<file path="src/rtl/hazard_scoreboard_pkg.sv">
// Shared types and latency table for the decode-side hazard scoreboard.
package hazard_scoreboard_pkg;

    localparam int NREG     = 16;
    localparam int REG_W    = 4;
    localparam int CNT_W    = 2;
    localparam int LOAD_LAT = 1;
    localparam int MUL_LAT  = 3;

    typedef enum logic [1:0] {
        LAT_ALU,
        LAT_LOAD,
        LAT_MUL,
        LAT_RSVD
    } lat_class_e;

    // Reserved class behaves as a multiply so unknown long ops stay safe.
    function automatic logic [CNT_W-1:0] lat_of(input lat_class_e c);
        case (c)
            LAT_ALU:  lat_of = '0;
            LAT_LOAD: lat_of = CNT_W'(LOAD_LAT);
            default:  lat_of = CNT_W'(MUL_LAT);
        endcase
    endfunction

endpackage

</file>
<file path="src/rtl/hazard_scoreboard_counter.sv">
// Per-entry countdown of cycles until a pending result becomes forwardable.
// Latency: busy reflects the register value; load takes effect on the next edge.
// Backpressure: none; load has priority over the self-decrement.
module reg_lat_counter #(
    parameter int W = 2
) (
    input  logic         clk,
    input  logic         rst_n,
    input  logic         load,
    input  logic [W-1:0] load_val,
    output logic [W-1:0] cnt,
    output logic         busy
);

    always_ff @(posedge clk or negedge rst_n) begin
        if (!rst_n) begin
            cnt <= '0;
        end else if (load) begin
            cnt <= load_val;
        end else if (cnt != '0) begin
            cnt <= cnt - 1'b1;
        end
    end

    assign busy = (cnt != '0);

endmodule

</file>
<file path="src/rtl/hazard_scoreboard.sv">
// Tracks in-flight register writes and stalls decode on RAW, WAW and multiplier hazards.
// Latency: stall is combinational from decode fields; busy_mask/stall_cnt are registered.
// Backpressure: stall holds fetch/decode and injects an EX bubble; flush drops the decode slot.
module hazard_scoreboard
    import hazard_scoreboard_pkg::*;
(
    input  logic              clk,
    input  logic              rst_n,
    input  logic              id_valid,
    input  logic [REG_W-1:0]  id_src_a,
    input  logic [REG_W-1:0]  id_src_b,
    input  logic              id_use_a,
    input  logic              id_use_b,
    input  logic              id_wr_en,
    input  logic [REG_W-1:0]  id_dest,
    input  logic [1:0]        id_lat,
    input  logic              ex_flush,
    output logic              stall,
    output logic [NREG-1:0]   busy_mask,
    output logic [15:0]       stall_cnt
);

    // Entries 0..NREG-1 are registers; entry NREG is the shared multiplier.
    logic [CNT_W-1:0] cnt [NREG+1];
    logic [NREG:0]    nz;
    logic [CNT_W-1:0] id_lat_cyc;
    logic             is_mul;
    logic             raw_a;
    logic             raw_b;
    logic             waw;
    logic             mul_hold;
    logic             issue;

    assign id_lat_cyc = lat_of(lat_class_e'(id_lat));
    assign is_mul     = id_lat[1];

    // Hazards read the pre-edge counters, so src == dest sees the older write.
    assign raw_a    = id_use_a & nz[{1'b0, id_src_a}];
    assign raw_b    = id_use_b & nz[{1'b0, id_src_b}];
    assign waw      = id_wr_en & (cnt[{1'b0, id_dest}] > id_lat_cyc);
    assign mul_hold = is_mul & nz[NREG];

    assign stall = rst_n & id_valid & ~ex_flush & (raw_a | raw_b | waw | mul_hold);
    assign issue = id_valid & ~stall & ~ex_flush;

    for (genvar r = 0; r <= NREG; r++) begin : g_cnt
        logic             ld;
        logic [CNT_W-1:0] ld_val;

        if (r < NREG) begin : g_reg
            assign ld     = issue & id_wr_en & (id_dest == REG_W'(r));
            assign ld_val = id_lat_cyc;
        end else begin : g_mul
            assign ld     = issue & is_mul;
            assign ld_val = CNT_W'(MUL_LAT);
        end

        reg_lat_counter #(.W(CNT_W)) u_cnt (
            .clk      (clk),
            .rst_n    (rst_n),
            .load     (ld),
            .load_val (ld_val),
            .cnt      (cnt[r]),
            .busy     (nz[r])
        );
    end

    assign busy_mask = nz[NREG-1:0];

    always_ff @(posedge clk or negedge rst_n) begin
        if (!rst_n) begin
            stall_cnt <= '0;
        end else if (stall && (stall_cnt != 16'hFFFF)) begin
            stall_cnt <= stall_cnt + 16'd1;
        end
    end

endmodule
</file>
<file path="config.mk">
export PLATFORM = ihp-sg13g2
export DESIGN_NAME = hazard_scoreboard
export DESIGN_NICKNAME = d
export VERILOG_FILES = /design/src/rtl/hazard_scoreboard_pkg.sv /design/src/rtl/hazard_scoreboard_counter.sv /design/src/rtl/hazard_scoreboard.sv
export SDC_FILE = /design/constraint.sdc
export NUM_CORES = 1
export LEC_CHECK = 0
export BUFFER_PORTS_ARGS = -buffer_cell sg13g2_buf_4
export CORE_ASPECT_RATIO = 0.7
export CORE_MARGIN = 25
export CORE_UTILIZATION = 50
export CTS_BUF_LIST = sg13g2_buf_8 sg13g2_buf_16
export DETAILED_ROUTE_END_ITERATION = 16
export PLACE_DENSITY = 0.83
export SLEW_MARGIN = 10
export SYNTH_ARGS = -nofsm -noshare
export SYNTH_HDL_FRONTEND = slang
export SYNTH_SLANG_ARGS = --single-unit
</file>
<file path="constraint.sdc">
create_clock -name clk -period 2.1 [get_ports clk]
set_input_delay 0.42 -clock clk [delete_from_list [all_inputs] [get_ports clk]]
set_output_delay 0.42 -clock clk [all_outputs]
set_load 0.1 [all_outputs]
</file>
== Word level (Yosys, flattened, before mapping) ==
Index checks and enable logic that the tools add are counted.
Word-level totals
  register bits after elaboration: 50
  latch bits: 0
  memories kept: 0
  word-level logic and storage cells: 169
  bits of input ports: 21
  bits in read-only memories: 0
  memory bits (writable): 0
Cells by class
  eq/ne operators: 17
  order comparisons: 4
  bitwise gates (word level): 33
  $add $sub $neg: 18
  muxes and demuxes: 42
  shift-type cells: 0
  div/mod/pow operators: 0
  reduce and logical (&&, ||, !) cells: 37
  multiply operators: 0
Operators with widths (number)
  two-way mux 2 bit: 36
  nonzero test 2 bit: 34
  subtractor 2 x 1 -> 2 bit (second input constant): 17
  equality test 4 bit (second input constant): 8
  bitwise AND 1 bit: 27
  adder 16 x 1 -> 16 bit (second input constant): 1
  equality test 4 x 3 -> 1 bit (second input constant): 4
  != test 16 bit (second input constant): 1
  < comparator 4 x 6 -> 1 bit (second input constant): 2
  binary-select mux 2 bit (select 5 bit): 1
  binary-select mux 1 bit (select 4 bit): 2
  equality test 4 x 2 -> 1 bit (second input constant): 2
  >= comparator 6 bit (second input constant): 1
  NOT 4 -> 6 bit: 1
  equality test 4 x 1 -> 1 bit (second input constant): 1
  zero test 4 bit: 1
  one-hot mux 2 bit (2 select lines): 1
  bitwise OR 1 bit: 3
  equality test 2 x 1 -> 1 bit (second input constant): 1
  > comparator 2 bit: 1
  zero test 2 bit: 1
  two-way mux 1 bit: 2
  NOT 1 bit: 2
  logical AND 1 bit: 1

== Logic depth before layout (Yosys ltp) ==
Gate-level depths: netlist (run 1).
  depth in word-level cells: 15
  depth in mapped cells: 12
  mapped depth without buffers: 8

== Cells and area by module ==
A second synthesis (run 1) with hierarchy kept.
Second synthesis, totals
  cells, all modules: 357
  area total of the unflattened synthesis: 5582.7 um^2
By module, submodules not included
  hazard_scoreboard: instances 1, area an instance 2899.2 um^2, cells each 204, seq. area each 783.8 um^2
  reg_lat_counter: instances 17, area an instance 157.9 um^2, cells each 9, seq. area each 98.0 um^2

== Worst setup path after synthesis (run 1) ==
Ideal clock, no wire load.
  path kind: input -> output
  from: input id_src_a[2]
  to: output stall
  setup slack: 0.105 ns
  path buffers: 3
  arrival: 1.575 ns
  stages: 8
  cells stage by stage: buf_2 -> mux4_1 -> mux4_1 -> nand2b_1 -> nand4_1 -> and3_1 -> buf_1 -> buf_2
On the way
  cells in the longest elaborated chain, start to end: 7
RTL lines
  start: declaration: RTL line hazard_scoreboard.sv:10  | input logic [REG_W-1:0] id_src_a,
  binary-select mux 1 bit (select 4 bit): RTL line hazard_scoreboard.sv:38  | assign raw_a = id_use_a & nz[{1'b0, id_src_a}];
  two-way mux 1 bit (not written as such): RTL line hazard_scoreboard.sv:38
  bitwise AND 1 bit: RTL line hazard_scoreboard.sv:38
  bitwise OR 1 bit (3 in a row): RTL line hazard_scoreboard.sv:43  | assign stall = rst_n & id_valid & ~ex_flush & (raw_a | raw_b | waw | mul_hold);
  bitwise AND 1 bit: RTL line hazard_scoreboard.sv:43
  end: declaration: RTL line hazard_scoreboard.sv:18  | output logic stall,
Every way passes these cells. The select of a mux whose other input is x is not followed.

== Final worst setup path (run 1) ==
  from: input id_dest[0]
  to: output stall
On the way
  cells in the longest elaborated chain, start to end: 9
RTL lines
  start: declaration: RTL line hazard_scoreboard.sv:15  | input logic [REG_W-1:0] id_dest,
  NOT 4 -> 6 bit (not written as such): RTL line hazard_scoreboard.sv:40  | assign waw = id_wr_en & (cnt[{1'b0, id_dest}] > id_lat_cyc);
  binary-select mux 2 bit (select 5 bit): RTL line hazard_scoreboard.sv:40
  two-way mux 2 bit (not written as such) (2 in a row): RTL line hazard_scoreboard.sv:40
  > comparator 2 bit: RTL line hazard_scoreboard.sv:40
  bitwise AND 1 bit: RTL line hazard_scoreboard.sv:40
  bitwise OR 1 bit (2 in a row): RTL line hazard_scoreboard.sv:43
  bitwise AND 1 bit: RTL line hazard_scoreboard.sv:43
Every way passes these cells. The select of a mux whose other input is x is not followed.

==> results of run 1 <==
[timing repair]
item / 4_1_cts / 5_1_grt
pin swaps: 0 / 2
setup endpoints to repair: 1 / 3
setup buffers: 0 / 1
gates resized for setup: 1 / 6
[power groups by stage]
stage | clock [mW] | sequential [mW] | combinational [mW]
floorplan | 0 | 1.45 | 0.117
global placement | 0 | 1.37 | 0.291
detailed placement | 0 | 1.37 | 0.297
CTS | 0.573 | 1.36 | 0.298
global route | 0.615 | 1.36 | 0.318
finish | 0.563 | 1.36 | 0.302
[worst max-delay path, cell delays in order]
cell      delay, ns
buf_4          0.09
buf_8          0.09
buf_2          0.09
nor2b_1        0.08
a221oi_1       0.15
nor2b_1        0.06
or4_1          0.21
nand4_1        0.07
and3_2         0.22
buf_16         0.12
[flip-flops by register name (all words and copies together), names as in the netlist]
register	cells
g_cnt.u_cnt.cnt	34
stall_cnt	16
[kinds of logic (layout without fill, tap and decap cells)]
logic type	after synthesis	in the layout	synth area share (%)
compound gates	16	16	3.58
xor+xnor	14	14	3.51
buf+inv	50	120	7.47
flops	50	50	42.4
mux	51	51	18.8
simple gates	154	154	24.3
[Yosys cell counts, drive strengths merged]
| library cell | instances | share of area, % |
|---|---|---|
| nand3 | 13 | 2.0 |
| or2 | 3 | 0.47 |
| xnor2 | 14 | 3.5 |
| and4 | 1 | 0.25 |
| and3 | 2 | 0.44 |
| mux4 | 8 | 5.3 |
| or4 | 11 | 2.8 |
| nand2b | 16 | 2.5 |
| mux2 | 43 | 13 |
| nand2 | 12 | 1.5 |
| nor4 | 1 | 0.19 |
| a221oi | 9 | 2.3 |
| inv | 20 | 1.9 |
| buf | 30 | 5.6 |
| and2 | 25 | 3.9 |
| nor3 | 7 | 1.1 |
| nor2b | 29 | 4.5 |
| nor2 | 29 | 3.6 |
| a21oi | 1 | 0.16 |
| a22oi | 1 | 0.19 |
| dfrbpq | 50 | 42 |
| o21ai | 2 | 0.31 |
| a21o | 3 | 0.66 |
| nand4 | 5 | 0.94 |
[path summary, 6_finish.rpt]
kind / slack (ns) / to
worst max-delay path: 0.09 / stall
worst min-delay path: 0.29 / stall_cnt[8]
worst max register to register: 0.10 / stall_cnt[12]
worst min register to register: 0.29 / stall_cnt[8]
max in group asynchronous: 0.87 / g_cnt[4].u_cnt.cnt[1]
min in group asynchronous: 0.44 / g_cnt[11].u_cnt.cnt[1]
[routing by layer]
| metal | track usage [%] | share of wire (%) |
|---|---|---|
| Metal2 | 16.2 | 50 |
| Metal3 | 10.9 | 47 |
| Metal4 | 0.0181 | 2.9 |
| Metal5 | 0 | 0 |
[metrics by stage]
step | setup TNS, ns | instance area (µm²) | total power [mW] | instances | setup slack (ns)
floorplan | 0 | 5780 | 1.57 | 335 | 0.105
finish | 0 | 6760 | 2.22 | 405 | 0.0888
global route | 0 | 6760 | 2.29 | 405 | 0.000619
CTS | 0 | 6710 | 2.23 | 404 | 0.0279
global placement | -0.0369 | 6460 | 1.66 | 389 | -0.0187
detailed placement | -0.191 | 6460 | 1.66 | 389 | -0.0654
[area by class of cell]
type / count / area [µm²] / area share [%]
Clock buffer: 9 / 212 / 3.14
Clock inverter: 6 / 32.7 / 0.483
Inverter: 20 / 109 / 1.61
Multi-Input combinational cell: 235 / 2910 / 43.0
Sequential cell: 50 / 2450 / 36.2
Timing Repair Buffer: 85 / 1050 / 15.6
==> results.py, run 1 <==
metrics = {
    "clock_tree": {
        "cts_max_level": 3,
        "cts_tree": "done",
        "clk_pin_slew_ns": 0.03,
        "cts_made_buffers": 9,
        "cts-root-buf": "buf_8",
        "cts_buffer_depth": 2,
        "clock-sinks": 50,
        "ctsHoldBuffers": 0,
        "insertion_delay_ns": 0.18,
    },
    "global_routing": {
        "grt_pass1_wl_um": 18700,
        "grt_max_degree": 9,
        "grt_usage_pct": 6.64,
        "first_global_vias": 2710,
        "overflow": 0,
        "antenna_found_initial": 0,
    },
    "power_and_ir_drop": {
        "p_sw_share_pct": 20.4,
        "vdd_drop_max_uv": 4670,
        "p_seq_share_pct": 61.1,
        "switchingPower_mw": 0.453,
        "power.leakage_nw": 316,
        "p_per_area_mw_per_mm2": 328,
        "combinationalPowerShare_pct": 13.6,
        "p_int_mw": 1.77,
        "p_clk_share_pct": 25.4,
    },
    "detailed_routing": {
        "wl_um": 12000,
        "vias": 2591,
        "drt_first_pass_iters": 4,
        "wl_metal4_um": 348,
        "drt-wirelength-per-cell_um": 29.6,
        "ant_nets": 0,
        "viasPerCell": 6.40,
        "drt_iter0_drc": 255,
        "drc": 0,
        "metal3_wirelength_um": 5640,
        "metal2Wirelength_um": 6020,
    },
    "floorplan": {
        "core_mm2": 0.0111,
        "die_y_um": 140,
        "die_width_um": 179,
        "num_tap_cells": 0,
        "io_pins": 54,
        "dieArea_mm2": 0.0250,
        "row_count": 23,
        "start_util_pct": 52.1,
    },
    "synth": {
        "yosysWarnings": 1,
        "syn-cell-area_mm2": 0.00578,
        "synthCells": 335,
        "syn_area_per_cell_um2": 17.3,
        "synth_seq_area_share_pct": 42.4,
        "synthDistinctLibCells": 28,
        "syn-num-nets": 356,
        "ys_ff_latch": 50,
    },
    "place": {
        "port-buffer-count": 53,
        "hpwl_um": 9740,
        "gp_congestion": 0.546,
    },
    "sta": {
        "fmax_ghz": 0.497,
        "hold_ws_ns": 0.295,
        "tightestPinTransition_ns": 0.296,
        "skew_ns": 0.00490,
        "hold_viol": 0,
        "slew_headroom_pct": 88.2,
        "finalCritPeriodShare_pct": 95.8,
        "rsz0062_at_grt": "no",
        "setup_violations": 0,
        "finalMaxSlewViolations": 0,
        "drv_fanout": 0,
        "period_needed_ns": 2.01,
    },
    "critical_path": {
        "startpoint": "id_dest[0]",
        "r2r-start": "stall_cnt[2]",
        "required_ns": 1.68,
        "endpoint_kind": "output pin",
        "cp_max_fo": 8,
        "cp_data_arrival_time_ns": 1.59,
        "cp-start-kind": "primary input",
        "reg2regPathDepth": 9,
        "critPathKind": "primary input to output pin",
    },
    "final_layout": {
        "fill_cells": 571,
        "syn_to_final_growth_pct": 17.0,
        "drive_gt1_share_pct": 16.5,
        "layout.nets": 422,
        "postLayoutCoreUtil_pct": 60.9,
        "diodes": 0,
        "final_cell_mix": "buf_4, dfrbpq_1, mux2_1",
        "final_common_cell": "buf_4",
    },
    "run": {
        "cap_violations": 0,
    },
    "min_path": {
        "hp-class": "flip-flop to flip-flop",
        "hold_path_startpoint": "stall_cnt[8]",
        "min_path_cells": 1,
    },
    "status": {
        "outcome": "completed",
    },
}
(Power assumes the default switching activity.)
==> run 2: changes to the inputs <==
--- a/config.mk
+++ b/config.mk
@@ -11,6 +11,7 @@
 export CORE_UTILIZATION = 50
 export CTS_BUF_LIST = sg13g2_buf_8 sg13g2_buf_16
 export DETAILED_ROUTE_END_ITERATION = 16
+export MAX_ROUTING_LAYER = Metal4
 export PLACE_DENSITY = 0.83
 export SLEW_MARGIN = 10
 export SYNTH_ARGS = -nofsm -noshare
==> results.py, run 2 (synthesis gave the netlist of run 1 again) <==
metrics = {
    "critical_path": {
        "endpoint_kind": "output pin",
        "required_ns": 1.68,
        "r2r-start": "g_cnt[6].u_cnt.cnt[1]",
        "cp_data_arrival_time_ns": 1.60,
        "critPathKind": "primary input to output pin",
        "startpoint": "id_dest[0]",
        "cp_max_fo": 8,
        "cp-start-kind": "primary input",
    },
    "clock_tree": {
        "cts-root-buf": "buf_8",
        "cts_max_level": 3,
        "clock-sinks": 50,
        "clk_pin_slew_ns": 0.03,
        "insertion_delay_ns": 0.18,
        "cts_buffer_depth": 2,
        "ctsHoldBuffers": 0,
        "cts_tree": "done",
        "cts_made_buffers": 9,
    },
    "final_layout": {
        "drive_gt1_share_pct": 16.4,
        "syn_to_final_growth_pct": 17.4,
        "diodes": 0,
        "layout.nets": 425,
        "largest_reg_flops": 34,
        "reg_top3": "g_cnt.u_cnt.cnt (34), stall_cnt (16)",
        "regMostFlops": "g_cnt.u_cnt.cnt",
        "final_common_cell": "buf_4",
        "final_cell_mix": "buf_4, dfrbpq_1, mux2_1, buf_1",
        "fill_cells": 575,
    },
    "sta": {
        "finalMaxSlewViolations": 0,
        "hold_viol": 0,
        "setup_violations": 0,
        "finalCritPeriodShare_pct": 96.0,
        "hold_ws_ns": 0.294,
        "period_needed_ns": 2.02,
        "slew_headroom_pct": 89.6,
        "drv_fanout": 0,
        "fmax_ghz": 0.496,
        "skew_ns": 0.00463,
        "tightestPinTransition_ns": 0.262,
        "rsz0062_at_grt": "no",
    },
    "power_and_ir_drop": {
        "p_per_area_mw_per_mm2": 327,
        "p_sw_share_pct": 20.4,
        "p_int_mw": 1.77,
        "vdd_drop_max_uv": 4690,
        "switchingPower_mw": 0.453,
        "power.leakage_nw": 314,
        "finalPower_mw": 2.22,
        "p_seq_share_pct": 61.0,
        "p_clk_share_pct": 25.4,
        "combinationalPowerShare_pct": 13.6,
    },
    "place": {
        "port-buffer-count": 53,
        "hpwl_um": 9740,
        "gp_congestion": 0.680,
    },
    "floorplan": {
        "die_width_um": 179,
        "num_tap_cells": 0,
        "core_mm2": 0.0111,
        "row_count": 23,
        "dieArea_mm2": 0.0250,
        "start_util_pct": 52.1,
        "io_pins": 54,
        "die_y_um": 140,
    },
    "global_routing": {
        "first_global_vias": 2719,
        "grt_max_degree": 9,
        "grt_usage_pct": 9.17,
        "grt_pass1_wl_um": 18700,
        "overflow": 0,
        "antenna_found_initial": 0,
    },
    "min_path": {
        "hp-class": "flip-flop to flip-flop",
        "hold_path_startpoint": "stall_cnt[13]",
    },
    "status": {
        "outcome": "completed",
    },
    "detailed_routing": {
        "drc": 0,
        "vias": 2623,
        "wl_um": 12000,
        "drt_first_pass_iters": 5,
        "drt-wirelength-per-cell_um": 29.5,
        "ant_nets": 0,
        "viasPerCell": 6.43,
        "drt_iter0_drc": 202,
    },
    "run": {
        "cap_violations": 0,
    },
}
## run 2: changes by cell type in the layout (fill, tap and decap cells not counted), sizes merged
cell  change
buf       +3
## run 2: worst max-delay path, stage by stage
cell,delay (ns)
buf_4,0.11
buf_8,0.09
buf_2,0.08
nor2_1,0.04
a221oi_1,0.19
nor2b_1,0.07
or4_1,0.19
nand4_1,0.07
and3_2,0.21
buf_16,0.12
## run 2: path summary, 6_finish.rpt
check / to / slack [ns] / cells past startpoint
worst max-delay path: stall / 0.08 / 10
worst min-delay path: stall_cnt[13] / 0.29 / 1
worst max register to register: g_cnt[1].u_cnt.cnt[0] / 0.22 / 9
worst min register to register: stall_cnt[13] / 0.29 / 1
max in group asynchronous: g_cnt[4].u_cnt.cnt[1] / 0.88 / 4
min in group asynchronous: g_cnt[11].u_cnt.cnt[1] / 0.44 / 1
## run 2: area by class of cell
class                   instances  area, µm²  share of cell area, %
repair buffers                 88       1070                   15.8
inverters                      20        109                   1.60
flip-flops and latches         50       2450                   36.1
clock buffers                   9        212                   3.13
clock inverters                 6       32.7                  0.481
multi-input cells             235       2910                   42.9
## run 2: repair_timing
item	in CTS	in global routing
resized for setup	1	6
setup endpoints to repair	1	4
setup buffers	0	4
pin swaps	0	3
## run 2: stage by stage
stage | worst slack (ns) | cell area, µm² | cells | utilization [%] | setup TNS (ns)
after floorplan | 0.105 | 5780 | 335 | - | 0
after global placement | -0.0187 | 6460 | 389 | 58.2 | -0.0369
after detailed placement | -0.0654 | 6460 | 389 | 58.2 | -0.191
after CTS | 0.0279 | 6710 | 404 | 60.5 | 0
after global routing | 0.00701 | 6790 | 408 | 61.1 | 0
final | 0.0836 | 6790 | 408 | 61.1 | 0
## run 2: power groups by stage
stage | clock network (mW) | logic [mW] | registers (mW)
detailed placement | 0 | 0.297 | 1.37
finish | 0.564 | 0.302 | 1.36
global route | 0.613 | 0.318 | 1.36
CTS | 0.573 | 0.298 | 1.36
floorplan | 0 | 0.117 | 1.45
global placement | 0 | 0.291 | 1.37
## run 2: routing by layer
metal	up-vias	part of all wire (%)	GRT usage (%)	routed length (µm)
Metal1	1328	-	-	-
Metal2	1207	50	15.9	6010
Metal3	88	46	11.1	5570
Metal4	0	3.7	0.0181	450
Metal5	-	0	-	0
